**config.mk**
```make
export PLATFORM = ihp-sg13g2
export DESIGN_NAME = adc_serial_deser
export DESIGN_NICKNAME = d
export VERILOG_FILES = /design/src/rtl/adc_deser_pkg.sv /design/src/rtl/adc_deser_fifo.sv /design/src/rtl/adc_serial_deser.sv
export SDC_FILE = /design/constraint.sdc
export NUM_CORES = 1
export LEC_CHECK = 0
export ABC_CLOCK_PERIOD_IN_PS = 1700
export BUFFER_PORTS_ARGS = -buffer_cell sg13g2_buf_4
export CAP_MARGIN = 20
export CORE_ASPECT_RATIO = 1.75
export CORE_UTILIZATION = 52
export CTS_BUF_LIST = sg13g2_buf_16
export DETAILED_ROUTE_END_ITERATION = 10
export GPL_TIMING_DRIVEN = 0
export PLACE_DENSITY_LB_ADDON = 0.05
export SLEW_MARGIN = 20
export SYNTH_ARGS = -nofsm -noshare
export SYNTH_HDL_FRONTEND = slang
export SYNTH_HIERARCHICAL = 1
export SYNTH_SLANG_ARGS = --single-unit
export TNS_END_PERCENT = 5
```
**constraint.sdc**
```tcl
create_clock -name i_clk -period 1.7 [get_ports i_clk]
set_clock_uncertainty 0.2 [all_clocks]
set_input_delay 0.34 -clock i_clk [delete_from_list [all_inputs] [get_ports i_clk]]
set_output_delay 0.34 -clock i_clk [all_outputs]
set_load 0.02 [all_outputs]
```
**src/rtl/adc_deser_pkg.sv**
```systemverilog
// adc_deser_pkg: FSM state type and default parameters shared by adc_serial_deser and its FIFO
package adc_deser_pkg;
   typedef enum logic [1:0] {IDLE, RUN, STALL} state_t;
   localparam int WORD_W_DEF      = 8;
   localparam int FIFO_DEPTH_DEF  = 8;
   localparam int SLP_MARGIN_DEF  = 2;
   localparam int SYNC_STAGES_MIN = 2;
endpackage

```
**src/rtl/adc_deser_fifo.sv**
```systemverilog
// adc_deser_fifo: show-ahead synchronous FIFO; pointers carry an extra wrap bit so level is unambiguous
module adc_deser_fifo #(
   parameter int WORD_W     = 8,
   parameter int FIFO_DEPTH = 8
) (
   input  logic                          i_clk,
   input  logic                          i_rst_n,
   input  logic                          i_wr,
   input  logic [WORD_W-1:0]             i_wdata,
   input  logic                          i_rd,
   output logic [WORD_W-1:0]             o_rdata,
   output logic                          o_full,
   output logic                          o_empty,
   output logic [$clog2(FIFO_DEPTH):0]   o_level
);
   localparam int AW = $clog2(FIFO_DEPTH);
   localparam logic [AW:0] P_ONE = 1;
   logic [AW:0]       r_wp, r_rp;
   logic [WORD_W-1:0] r_mem [FIFO_DEPTH];
   logic              w_rd, w_we;
   assign o_level = r_wp - r_rp;
   assign o_empty = r_wp == r_rp;
   assign o_full  = (r_wp[AW] != r_rp[AW]) && (r_wp[AW-1:0] == r_rp[AW-1:0]);
   assign w_rd    = i_rd & ~o_empty;
   assign w_we    = i_wr & (~o_full | w_rd);
   // head is forced to zero when empty so the output is defined straight out of reset
   assign o_rdata = o_empty ? '0 : r_mem[r_rp[AW-1:0]];
   always_ff @(posedge i_clk or negedge i_rst_n) begin
      if (!i_rst_n) begin
         r_wp <= '0;
         r_rp <= '0;
      end else begin
         if (w_we) r_wp <= r_wp + P_ONE;
         if (w_rd) r_rp <= r_rp + P_ONE;
      end
   end
   always_ff @(posedge i_clk) begin
      if (w_we) r_mem[r_wp[AW-1:0]] <= i_wdata;
   end
endmodule

```
**src/rtl/adc_serial_deser.sv**
```systemverilog
// adc_serial_deser: serial ADC word assembler with FIFO and sleep throttling; ADC_DESER_WORDCNT_EN adds o_word_cnt
module adc_serial_deser
   import adc_deser_pkg::*;
#(
   parameter int WORD_W      = WORD_W_DEF,
   parameter int FIFO_DEPTH  = FIFO_DEPTH_DEF,
   parameter int SLP_MARGIN  = SLP_MARGIN_DEF,
   parameter int SYNC_STAGES = SYNC_STAGES_MIN
) (
   input  logic                          i_clk,
   input  logic                          i_rst_n,
   input  logic                          i_en,
   input  logic                          i_adc_sclk,
   input  logic                          i_adc_dout,
   output logic                          o_adc_slp,
   output logic [WORD_W-1:0]             o_m_data,
   output logic                          o_m_valid,
   input  logic                          i_m_ready,
   output logic [$clog2(FIFO_DEPTH):0]   o_fifo_level,
   output logic                          o_overflow
`ifdef ADC_DESER_WORDCNT_EN
   ,
   output logic [15:0]                   o_word_cnt
`endif
);
   localparam int CW = $clog2(WORD_W);
   localparam int LW = $clog2(FIFO_DEPTH) + 1;
   localparam logic [CW-1:0] LAST_BIT = CW'(WORD_W - 1);
   localparam logic [CW-1:0] CNT_ONE  = 1;
   localparam logic [LW-1:0] SLP_LVL  = LW'(FIFO_DEPTH - SLP_MARGIN);
   state_t                 r_state, w_next;
   logic [SYNC_STAGES-1:0] r_sclk_sync, r_dout_sync;
   logic                   r_sclk_prev, r_slp, r_overflow;
   logic [CW-1:0]          r_cnt;
   logic [WORD_W-2:0]      r_sr;
   logic                   w_sclk, w_dout, w_fall, w_cap, w_last, w_wr, w_hi;
   logic                   w_full, w_empty, w_rd, w_slp;
   assign w_sclk       = r_sclk_sync[SYNC_STAGES-1];
   assign w_dout       = r_dout_sync[SYNC_STAGES-1];
   assign w_fall       = r_sclk_prev & ~w_sclk;
   // STALL still captures so edges already in flight when sleep asserts are not lost
   assign w_cap        = w_fall && (r_state != IDLE);
   assign w_last       = r_cnt == LAST_BIT;
   assign w_wr         = w_cap & w_last;
   assign w_hi         = o_fifo_level >= SLP_LVL;
   assign w_rd         = ~w_empty & i_m_ready;
   assign o_m_valid    = ~w_empty;
   assign o_adc_slp    = r_slp;
   assign o_overflow   = r_overflow;
   always_comb begin
      w_next = r_state;
      case (r_state)
         IDLE:    w_next = i_en ? RUN : IDLE;
         RUN:     w_next = !i_en ? IDLE : (w_hi ? STALL : RUN);
         STALL:   w_next = !i_en ? IDLE : (w_hi ? STALL : RUN);
         default: w_next = IDLE;
      endcase
      w_slp = w_next != RUN;
   end
   always_ff @(posedge i_clk or negedge i_rst_n) begin
      if (!i_rst_n) begin
         r_sclk_sync <= '0;
         r_dout_sync <= '0;
         r_sclk_prev <= 1'b0;
      end else begin
         r_sclk_sync <= {r_sclk_sync[SYNC_STAGES-2:0], i_adc_sclk};
         r_dout_sync <= {r_dout_sync[SYNC_STAGES-2:0], i_adc_dout};
         r_sclk_prev <= w_sclk;
      end
   end
   always_ff @(posedge i_clk or negedge i_rst_n) begin
      if (!i_rst_n) begin
         r_state    <= IDLE;
         r_slp      <= 1'b1;
         r_cnt      <= '0;
         r_sr       <= '0;
         r_overflow <= 1'b0;
      end else begin
         r_state    <= w_next;
         r_slp      <= w_slp;
         r_cnt      <= (r_state == IDLE) ? '0 : (w_cap ? (w_last ? '0 : r_cnt + CNT_ONE) : r_cnt);
         if (w_cap) r_sr <= {r_sr[WORD_W-3:0], w_dout};
         if (w_wr && w_full && !w_rd) r_overflow <= 1'b1;
      end
   end
`ifdef ADC_DESER_WORDCNT_EN
   logic [15:0] r_word_cnt;
   always_ff @(posedge i_clk or negedge i_rst_n) begin
      if (!i_rst_n) r_word_cnt <= '0;
      else if (w_wr && (!w_full || w_rd)) r_word_cnt <= r_word_cnt + 16'd1;
   end
   assign o_word_cnt = r_word_cnt;
`endif
   adc_deser_fifo #(
      .WORD_W     (WORD_W),
      .FIFO_DEPTH (FIFO_DEPTH)
   ) u_fifo (
      .i_clk   (i_clk),
      .i_rst_n (i_rst_n),
      .i_wr    (w_wr),
      .i_wdata ({r_sr, w_dout}),
      .i_rd    (i_m_ready),
      .o_rdata (o_m_data),
      .o_full  (w_full),
      .o_empty (w_empty),
      .o_level (o_fifo_level)
   );
endmodule

```
==> run_results.csv, run 1 <==
group,metric,value,unit
place,place_area,8630,um^2
synth,ys_ff_latch,91,
timing,relSlewSlack,89.5,%
drt,drtIter0Drc,148,
worst_setup_path,crit_family,"buffers and inverters",
layout,finalNetCount,484,
drt,drc,0,
drt,firstDrtPassIters,4,
layout,fill_cells,601,
clocking,cts_buffers,17,
power_and_ir_drop,clockPowerShare,29.9,%
clocking,clk_latency,220,ps
drt,ant_nets,0,
power_and_ir_drop,cell_internal_pwr,5.50,mW
synth,synth_warnings,4,
power_and_ir_drop,p_comb_share,24.0,%
place,io_buffers,20,
timing,whs,13.6,ps
clocking,h-tree-depth,4,
synth,synth_compound_area_share,4.15,%
worst_setup_path,cp_slowest_stage_delay,190,ps
synth,yosys.area.top_type,"dfrbpq_1",
timing,worstMarginPinSlew,263,ps
grt,overflow,0,
worst_setup_path,cp.arrival,1160,ps
place,gp_congestion,0.462,
worst_setup_path,regToRegStartpoint,"u_fifo/r_wp[2]$_DFFE_PN0P_",
die,fp-row-count,42,
place,hpwl,9940,um
timing,hold_violations,0,
die,die_h,196,um
drt,routed-via-count,2955,
timing,rsz0062_at_grt,"yes",
die,tap_cells,0,
drt,wirelength,14800,um
synth,yosys-top-cells-area,"dfrbpq_1, mux2_1, mux4_1",
worst_hold_path,min_path_type,"reg -> reg",
worst_hold_path,worstHoldStart,"r_sclk_sync[1]$_DFF_PN0_",
layout,final_util,70.2,%
power_and_ir_drop,switching_power,1.49,mW
power_and_ir_drop,p_leak,361,nW
grt,grt_pass1_wl,22100,um
grt,grt_pass1_vias,3004,
worst_setup_path,crit_start,"u_fifo/r_wp[2]$_DFFE_PN0P_",
worst_setup_path,worstPathCellList,"buf_8 > xor2_1 > nor4_2 > buf_2 > buf_16 > a21oi_2 > buf_8",
synth,synth_area,7700,um^2
timing,final-setup-viol-count,1,
timing,slew_viol_final,0,
synth,synth_xor_area_share,2.83,%
synth,synthCells,311,
grt,grt_max_degree,17,
layout,drive_above_1_share,21.6,%
synth,synth_flop_cell,"dfrbpq_1",
timing,layout_setup_ws,-2.89,ps
clocking,clk_path_buf_depth,2,
clocking,clkSinkCount,91,
run_status,violations,"max-fanout violations, negative setup slack",
power_and_ir_drop,swShare,21.3,%
die,die_w,127,um
worst_setup_path,crit_fanout,8,
power_and_ir_drop,power_density,684,nW/um^2
run,drv_cap,0,
worst_setup_path,path_class,"reg -> out",
synth,yosysTopAreaCellShare,57.9,%
synth,synth_comb_area_leader,"multiplexers",
clocking,clk_pin_slew_worst_paths,20,ps
synth,avgSynthCellArea,24.8,um^2
layout,n_antenna_cell,0,
worst_setup_path,cp.required,1160,ps
synth,yosysSeqAreaShare,57.9,%
drt,wl_per_cell,30.8,um
clocking,cts_tree,"done",
worst_setup_path,slowest_stage,"dfrbpq_2",
clocking,cts-root-buf,"buf_16",
layout,layout_commonest_cell,"dfrbpq_1",
layout,layout_common_cells,"dfrbpq_1, mux2_1, tiehi",
layout,synthToLayoutAreaGrowth,32.6,%
power_and_ir_drop,power_frac_seq,46.1,%
layout,final_area,10200,um^2
worst_setup_path,cp.buffers_inverters,4,
timing,fin_crit,1700,ps
die,die_area,24900,um^2
synth,synth_simple_gate_area_share,8.01,%
grt,antenna_found_initial,0,
die,start_util,52.9,%
power_and_ir_drop,vdd_drop_max,5220,uV
timing,drv_fanout,1,
synth,ys_types,32,
drt,via_per_inst,6.14,
timing,fin_crit_sh,100,%
die,pin_count,21,
grt,track_usage,8.44,%
worst_setup_path,cp_common_cell,"buf_8",
synth,synthMuxAreaShare,24.6,%
run_status,run_status,"complete, but fails checks",
timing,clock.fmax,587,MHz
die,floorplan.core_area,14600,um^2
worst_setup_path,crit_path_end_kind,"primary output",
worst_setup_path,critPathLaunchType,"register",
[state kept, by name (all words and copies together), names as in the netlist]
| signal | count |
|---|---|
| r_sclk_sync | 2 |
| u_fifo/r_rp | 4 |
| o_overflow | 1 |
| r_state | 2 |
| r_cnt | 3 |
| r_sclk_prev | 1 |
| r_dout_sync | 2 |
| r_sr | 7 |
| o_adc_slp | 1 |
| u_fifo/r_mem | 64 |
| u_fifo/r_wp | 4 |
[cell usage after synthesis, drive strengths merged, types with 2 or more instances]
| cell | n |
|---|---|
| nand2 | 16 |
| nand3 | 4 |
| nor4 | 3 |
| xor2 | 11 |
| a21oi | 25 |
| or3 | 3 |
| mux4 | 16 |
| xnor2 | 4 |
| nand3b | 2 |
| nor2 | 7 |
| nand4 | 2 |
| o21ai | 4 |
| nand2b | 15 |
| nor2b | 5 |
| buf | 12 |
| inv | 10 |
| mux2 | 71 |
| dfrbpq | 91 |
| nor3 | 4 |
| and2 | 2 |
[cells by family (layout without fill, tap and decap cells)]
kind of cell,after synthesis,after routing
xor gates and xnor gates,15,15
buffers and inverters,22,129
other,1,64
DFF,91,91
AOI/OAI and AO/OA,30,30
muxes,87,87
and+or+nand+nor,65,65
[through the flow]
step / setup WS, ps / TNS, ps / instances / power [mW]
2_1_floorplan: 182 / 0 / 374 / 4.18
3_3_place_gp: -188 / -9380 / 394 / 4.49
3_5_place_dp: -417 / -21770 / 418 / 4.61
4_1_cts: -2.93 / -3.26 / 472 / 6.92
5_1_grt: -92.0 / -2210 / 481 / 7.21
6_report: -2.89 / -2.89 / 481 / 6.99
[worst register-to-register path, stage by stage (launching register included)]
cell,delay (ps)
dfrbpq_2,190
buf_8,80
xor2_1,110
nor4_2,190
buf_1,120
buf_1,70
buf_2,80
buf_1,90
buf_1,70
buf_1,60
buf_1,70
buf_2,80
nand3b_1,80
xnor2_1,90
[repair_timing]
action / 4_1_cts / 5_1_grt
hold buffers: 3 / 0
setup endpoints to repair: 81 / 78
hold endpoints to repair: 3 / 0
pin swaps: 12 / 10
gates resized for setup: 52 / 22
setup buffers: 34 / 13
[power by group through the flow]
stage	clock [mW]	sequential [mW]	combinational, mW
floorplan	0	3.25	0.933
global placement	0	3.31	1.18
detailed placement	0	3.22	1.38
CTS	2.12	3.22	1.58
global route	2.20	3.23	1.78
finish	2.09	3.22	1.67
[path summary, 6_finish.rpt]
kind / end / slack, ps / cells past startpoint
setup / recovery: o_m_data[1] / -3 / 7
hold reg to reg: r_sclk_prev$_DFF_PN0_ / 10 / 0
max in group asynchronous: u_fifo/r_rp[0]$_DFFE_PN0P_ / 580 / 3
setup reg to reg: u_fifo/r_rp[1]$_DFFE_PN0P_ / 20 / 13
hold / removal: r_sclk_prev$_DFF_PN0_ / 10 / 0
min in group asynchronous: r_state[1]$_DFF_PN0_ / 340 / 2
[final cells by class]
class / instances / area [um^2] / area share [%]
sequential: 91 / 4470 / 43.8
multi-input combinational: 197 / 3130 / 30.6
timing repair buffer: 89 / 1190 / 11.7
clock buffer: 17 / 771 / 7.55
tie: 64 / 464 / 4.55
buffer: 8 / 105 / 1.03
inverter: 10 / 56.2 / 0.551
clock inverter: 5 / 27.2 / 0.266
[metal layers]
layer   GRT usage [%]  routed length (um)
Metal5              0                   0
Metal4          0.590                1010
Metal3           11.7                5660
Metal2           22.6                8140
(Power assumes the default switching activity.)
==> run 2, diff against run 1 <==
--- a/config.mk
+++ b/config.mk
@@ -8,8 +8,10 @@
 export ABC_CLOCK_PERIOD_IN_PS = 1700
 export BUFFER_PORTS_ARGS = -buffer_cell sg13g2_buf_4
 export CAP_MARGIN = 20
+export CELL_PAD_IN_SITES_DETAIL_PLACEMENT = 0
+export CELL_PAD_IN_SITES_GLOBAL_PLACEMENT = 2
 export CORE_ASPECT_RATIO = 1.75
-export CORE_UTILIZATION = 52
+export CORE_UTILIZATION = 46
 export CTS_BUF_LIST = sg13g2_buf_16
 export DETAILED_ROUTE_END_ITERATION = 10
 export GPL_TIMING_DRIVEN = 0
==> run_results.csv, run 2 (synthesized netlist as in run 1, its figures left out) <==
group,metric,value,unit
layout,multiInputGateArea,3120,um^2
drt,via_per_inst,5.84,
run_status,violations,"max-fanout violations",
grt,grt_use_metal4,0,%
grt,metal3_usage,10.4,%
timing,clock.fmax,591,MHz
worst_setup_path,critPathLaunchType,"register",
die,floorplan.core_area,16200,um^2
worst_setup_path,path_class,"reg -> out",
grt,busiest_layer,"Metal2",
drt,wirelength,14300,um
timing,drv_fanout,1,
timing,relSlewSlack,88.3,%
power_and_ir_drop,p_leak,454,nW
timing,final-setup-viol-count,0,
layout,finalNetCount,485,
worst_setup_path,slowest_stage,"dfrbpq_2",
worst_setup_path,crit_fanout,8,
drt,wl_per_cell,29.7,um
clocking,cts-root-buf,"buf_16",
place,place_area,8630,um^2
die,die_area,27400,um^2
worst_hold_path,min_path_type,"reg -> reg",
power_and_ir_drop,power_density,685,nW/um^2
worst_setup_path,cp.arrival,1150,ps
drt,drc,0,
grt,track_usage,7.77,%
die,pin_count,21,
place,hpwl,9840,um
die,die_w,133,um
worst_setup_path,worstPathCellList,"buf_8 > xor2_1 > nor4_2 > buf_2 > buf_8 > a21oi_2 > buf_8",
timing,fin_setup_tns,0,ps
power_and_ir_drop,total_power,7.00,mW
timing,fin_crit,1690,ps
clocking,clk_latency,220,ps
grt,overflow,0,
drt,firstDrtPassIters,4,
die,tap_cells,0,
run_status,run_status,"complete, but fails checks",
worst_setup_path,crit_path_end_kind,"primary output",
grt,grtUsagemetal2,22.1,%
layout,final_area,10200,um^2
layout,regArea,4470,um^2
place,gp_congestion,0.442,
clocking,h-tree-depth,4,
layout,final_cell_count_no_fill,482,
drt,drtIter0Drc,129,
timing,hold_violations,0,
layout,n_antenna_cell,0,
grt,grt_pass1_vias,3074,
worst_setup_path,cp_common_cell,"buf_8",
clocking,cts_tree,"done",
worst_setup_path,cp_slowest_stage_delay,190,ps
grt,grt_max_degree,17,
grt,antenna_found_initial,0,
layout,layout_commonest_cell,"dfrbpq_1",
layout,largest_register_ffs,64,
place,io_buffers,20,
die,start_util,47.5,%
clocking,cts_buffers,17,
timing,worstMarginPinSlew,293,ps
power_and_ir_drop,vdd_drop_max,6360,uV
timing,rsz0062_at_grt,"yes",
clocking,clkSinkCount,91,
layout,fill_cells,781,
grt,grt_pass1_wl,22500,um
place,dp_cells,419,
die,fp-row-count,44,
worst_setup_path,cp.required,1160,ps
run,drv_cap,0,
layout,synthToLayoutAreaGrowth,32.6,%
layout,drive_above_1_share,22.4,%
clocking,clk_path_buf_depth,2,
drt,ant_nets,0,
layout,layout_common_cells,"dfrbpq_1, mux2_1, tiehi",
drt,routed-via-count,2814,
clocking,clk_pin_slew_worst_paths,20,ps
timing,fin_crit_sh,99.6,%
timing,slew_viol_final,0,
layout,final_util,63.0,%
die,die_h,206,um
[run 2: cell types whose count changed in the layout (fill, tap and decap cells not counted), sizes merged]
cell	change
dlygate4sd3	+1
[run 2: layer usage]
layer,part of all wire [%],vias up,routed length [um]
Metal5,0,-,0
Metal2,61,1299,8760
Metal3,38,34,5400
Metal1,-,1481,-
Metal4,1.2,0,165
[run 2: report_power, final]
group | switching [mW] | total [mW] | internal (mW)
Sequential | 0.0964 | 3.22 | 3.13
Clock | 0.648 | 2.10 | 1.45
Combinational | 0.720 | 1.68 | 0.962
[run 2: final timing paths]
path                                            startpoint                         end  slack (ps)  depth (start not counted)
max in group asynchronous                          i_rst_n         r_sr[0]$_DFFE_PN0P_         680                          3
min in group asynchronous                          i_rst_n  u_fifo/r_wp[3]$_DFFE_PN0P_         430                          3
worst max register to register  u_fifo/r_wp[2]$_DFFE_PN0P_  u_fifo/r_rp[1]$_DFFE_PN0P_          60                         13
worst min-delay path              r_sclk_sync[1]$_DFF_PN0_       r_sclk_prev$_DFF_PN0_          20                          0
worst max-delay path            u_fifo/r_wp[2]$_DFFE_PN0P_                 o_m_data[2]           7                          7
worst min register to register    r_sclk_sync[1]$_DFF_PN0_       r_sclk_prev$_DFF_PN0_          20                          0
[run 2: metrics by stage]
| step | hold slack [ps] | setup slack, ps |
|---|---|---|
| 2_1_floorplan | -16.4 | 182 |
| 3_3_place_gp | -15.8 | -267 |
| 3_5_place_dp | -14.6 | -449 |
| 4_1_cts | 26.5 | -23.1 |
| 5_1_grt | 33.0 | -73.6 |
| 6_report | 23.0 | 7.31 |
[run 2: repair_timing]
item	CTS	global route
endpoints found under the setup margin	80	76
endpoints found under the hold margin	4	0
pin swaps	14	7
gates resized for setup	54	21
setup buffers	36	10
hold buffers	4	0
[run 2: critical path, delay by kind of cell (launching register included)]
kind	cells	cell delay, ps
simple gates	1	160
flops	1	190
compound gates	1	50
buf+inv	4	420
xor+xnor	1	120
[run 2: layout make-up]
class / instances / share of cell area, %
Clock buffer: 17 / 7.55
Timing Repair Buffer: 90 / 11.7
Tie cell: 64 / 4.55
Sequential cell: 91 / 43.8
Inverter: 10 / 0.533
Buffer: 8 / 1.10
Clock inverter: 5 / 0.266
Multi-Input combinational cell: 197 / 30.5
==> run 3, diff against run 2 <==
--- a/config.mk
+++ b/config.mk
@@ -8,10 +8,10 @@
 export ABC_CLOCK_PERIOD_IN_PS = 1700
 export BUFFER_PORTS_ARGS = -buffer_cell sg13g2_buf_4
 export CAP_MARGIN = 20
-export CELL_PAD_IN_SITES_DETAIL_PLACEMENT = 0
-export CELL_PAD_IN_SITES_GLOBAL_PLACEMENT = 2
+export CELL_PAD_IN_SITES_DETAIL_PLACEMENT = 1
+export CELL_PAD_IN_SITES_GLOBAL_PLACEMENT = 1
 export CORE_ASPECT_RATIO = 1.75
-export CORE_UTILIZATION = 46
+export CORE_UTILIZATION = 52
 export CTS_BUF_LIST = sg13g2_buf_16
 export DETAILED_ROUTE_END_ITERATION = 10
 export GPL_TIMING_DRIVEN = 0
==> run_results.csv, run 3 (synthesized netlist as in run 1, its figures left out) <==
group,metric,value,unit
die,tap_cells,0,
worst_setup_path,critPathLaunchType,"register",
layout,layout_commonest_cell,"dfrbpq_1",
die,die_area,24900,um^2
timing,clock.fmax,560,MHz
drt,via_per_inst,6.38,
grt,grt_pass1_wl,23500,um
timing,drv_fanout,1,
timing,layout_setup_ws,-85.9,ps
clocking,h-tree-depth,4,
worst_hold_path,min_path_type,"reg -> reg",
place,place_area,8630,um^2
drt,top_layer_used,"Metal4",
worst_setup_path,cp_common_cell,"buf_2",
worst_hold_path,hold_path_depth,0,
die,die_h,196,um
grt,track_usage,8.92,%
place,io_buffers,20,
place,place_ws,-468,ps
worst_setup_path,reg2reg_slack,-30,ps
worst_setup_path,path_depth,7,
clocking,clk_pin_slew_worst_paths,20,ps
timing,fin_crit_sh,105,%
drt,wl_metal4,463,um
power_and_ir_drop,p_leak,314,nW
worst_setup_path,path_class,"reg -> out",
clocking,clkSinkCount,91,
power_and_ir_drop,power_density,696,nW/um^2
die,die_w,127,um
timing,relSlewSlack,85.2,%
timing,fin_crit,1790,ps
run,drv_cap,0,
drt,drc,0,
layout,synthToLayoutAreaGrowth,31.7,%
grt,grt_max_degree,17,
clocking,clk_path_buf_depth,2,
worst_hold_path,min_to,"r_sclk_prev$_DFF_PN0_",
worst_setup_path,regToRegStartpoint,"r_sclk_sync[1]$_DFF_PN0_",
layout,fill_cells,778,
run_status,run_status,"complete, but fails checks",
worst_setup_path,cp.buffers_inverters,4,
worst_setup_path,cp_slowest_stage_delay,220,ps
worst_setup_path,crit_path_end_kind,"primary output",
timing,final-setup-viol-count,35,
drt,drtIter0Drc,106,
drt,ant_nets,0,
drt,routed-via-count,2987,
worst_setup_path,r2r.worst_path.cells,8,
worst_setup_path,crit_family,"buffers and inverters",
clocking,clk_latency,220,ps
place,gp_congestion,0.447,
grt,antenna_found_initial,0,
worst_setup_path,worstPathCellList,"buf_16 > xor2_1 > nor4_2 > buf_2 > buf_2 > a21oi_1 > buf_4",
die,floorplan.core_area,14600,um^2
run_status,violations,"max-fanout violations, negative setup slack",
place,hpwl,10400,um
worst_setup_path,slowest_stage,"nor4_2",
clocking,cts_tree,"done",
worst_setup_path,reg2reg_to,"u_fifo/r_mem[6][3]$_DFFE_PP_",
die,pin_count,21,
worst_setup_path,cp.required,1160,ps
clocking,cts-root-buf,"buf_16",
drt,wl_metal2,10000,um
timing,worstMarginPinSlew,372,ps
grt,grt_pass1_vias,3121,
drt,wirelength,16600,um
layout,finalNetCount,471,
layout,layout_common_cells,"dfrbpq_1, mux2_1, tiehi",
timing,hold_violations,0,
timing,rsz0062_at_grt,"yes",
layout,drive_above_1_share,22.2,%
worst_setup_path,crit_fanout,8,
worst_hold_path,worstHoldStart,"r_sclk_sync[1]$_DFF_PN0_",
layout,final_area,10100,um^2
timing,slew_viol_final,0,
drt,firstDrtPassIters,4,
layout,n_antenna_cell,0,
layout,largest_register_ffs,64,
drt,wl_per_cell,35.4,um
grt,overflow,0,
worst_setup_path,cp.arrival,1250,ps
die,fp-row-count,42,
clocking,cts_buffers,17,
drt,wl_metal3,6100,um
die,start_util,52.9,%
power_and_ir_drop,vdd_drop_max,5790,uV
## run 3: final cells by class
cell class | count | area, um^2 | share of cell area [%]
buffer | 9 | 134 | 1.32
clock buffer | 17 | 771 | 7.60
clock inverter | 5 | 27.2 | 0.268
inverter | 10 | 56.2 | 0.554
multi-input combinational | 197 | 3120 | 30.7
sequential | 91 | 4470 | 44.0
tie | 64 | 464 | 4.58
timing repair buffer | 75 | 1110 | 11.0
## run 3: how the worst max path moves through the flow
stage / from / endpoint / slack [ps]
after global placement: r_sclk_sync[1]$_DFF_PN0_ / u_fifo/r_mem[6][5]$_DFFE_PP_ / -200
after detailed placement: u_fifo/r_wp[2]$_DFFE_PN0P_ / o_m_data[5] / -470
after CTS: r_sclk_sync[1]$_DFF_PN0_ / u_fifo/r_mem[1][6]$_DFFE_PP_ / -130
after floorplan: u_fifo/r_rp[0]$_DFFE_PN0P_ / o_m_data[0] / 180
final: u_fifo/r_wp[2]$_DFFE_PN0P_ / o_m_data[7] / -90
after global routing: u_fifo/r_wp[2]$_DFFE_PN0P_ / o_m_data[7] / -150
## run 3: metrics by stage
| step | TNS (ps) | cells | power (mW) | utilization [%] | hold slack (ps) |
|---|---|---|---|---|---|
| 2_1_floorplan | 0 | 374 | 4.18 | - | -16.4 |
| 3_3_place_gp | -10580 | 394 | 4.49 | 58.1 | -15.7 |
| 3_5_place_dp | -22040 | 419 | 4.62 | 59.3 | -15.2 |
| 4_1_cts | -2470 | 458 | 6.91 | 68.3 | 2.49 |
| 5_1_grt | -4840 | 468 | 7.28 | 69.7 | 18.7 |
| 6_report | -1040 | 468 | 7.06 | 69.7 | 12.0 |
## run 3: where the power goes
group / internal (mW) / switching (mW) / total (mW)
Combinational: 0.958 / 0.767 / 1.72
Clock: 1.45 / 0.661 / 2.11
Sequential: 3.12 / 0.107 / 3.23
Total: 5.53 / 1.54 / 7.06
## run 3: routing by layer
metal	global-route usage (%)	vias to the layer above
Metal1	-	1458
Metal2	24.8	1471
Metal3	12.0	58
Metal4	0.203	0
Metal5	0	-
## run 3: what timing repair did
item	4_1_cts	5_1_grt
pin swaps	9	8
endpoints found under the hold margin	3	1
hold buffers	3	1
resized for setup	50	20
endpoints found under the setup margin	83	78
setup buffers	16	10
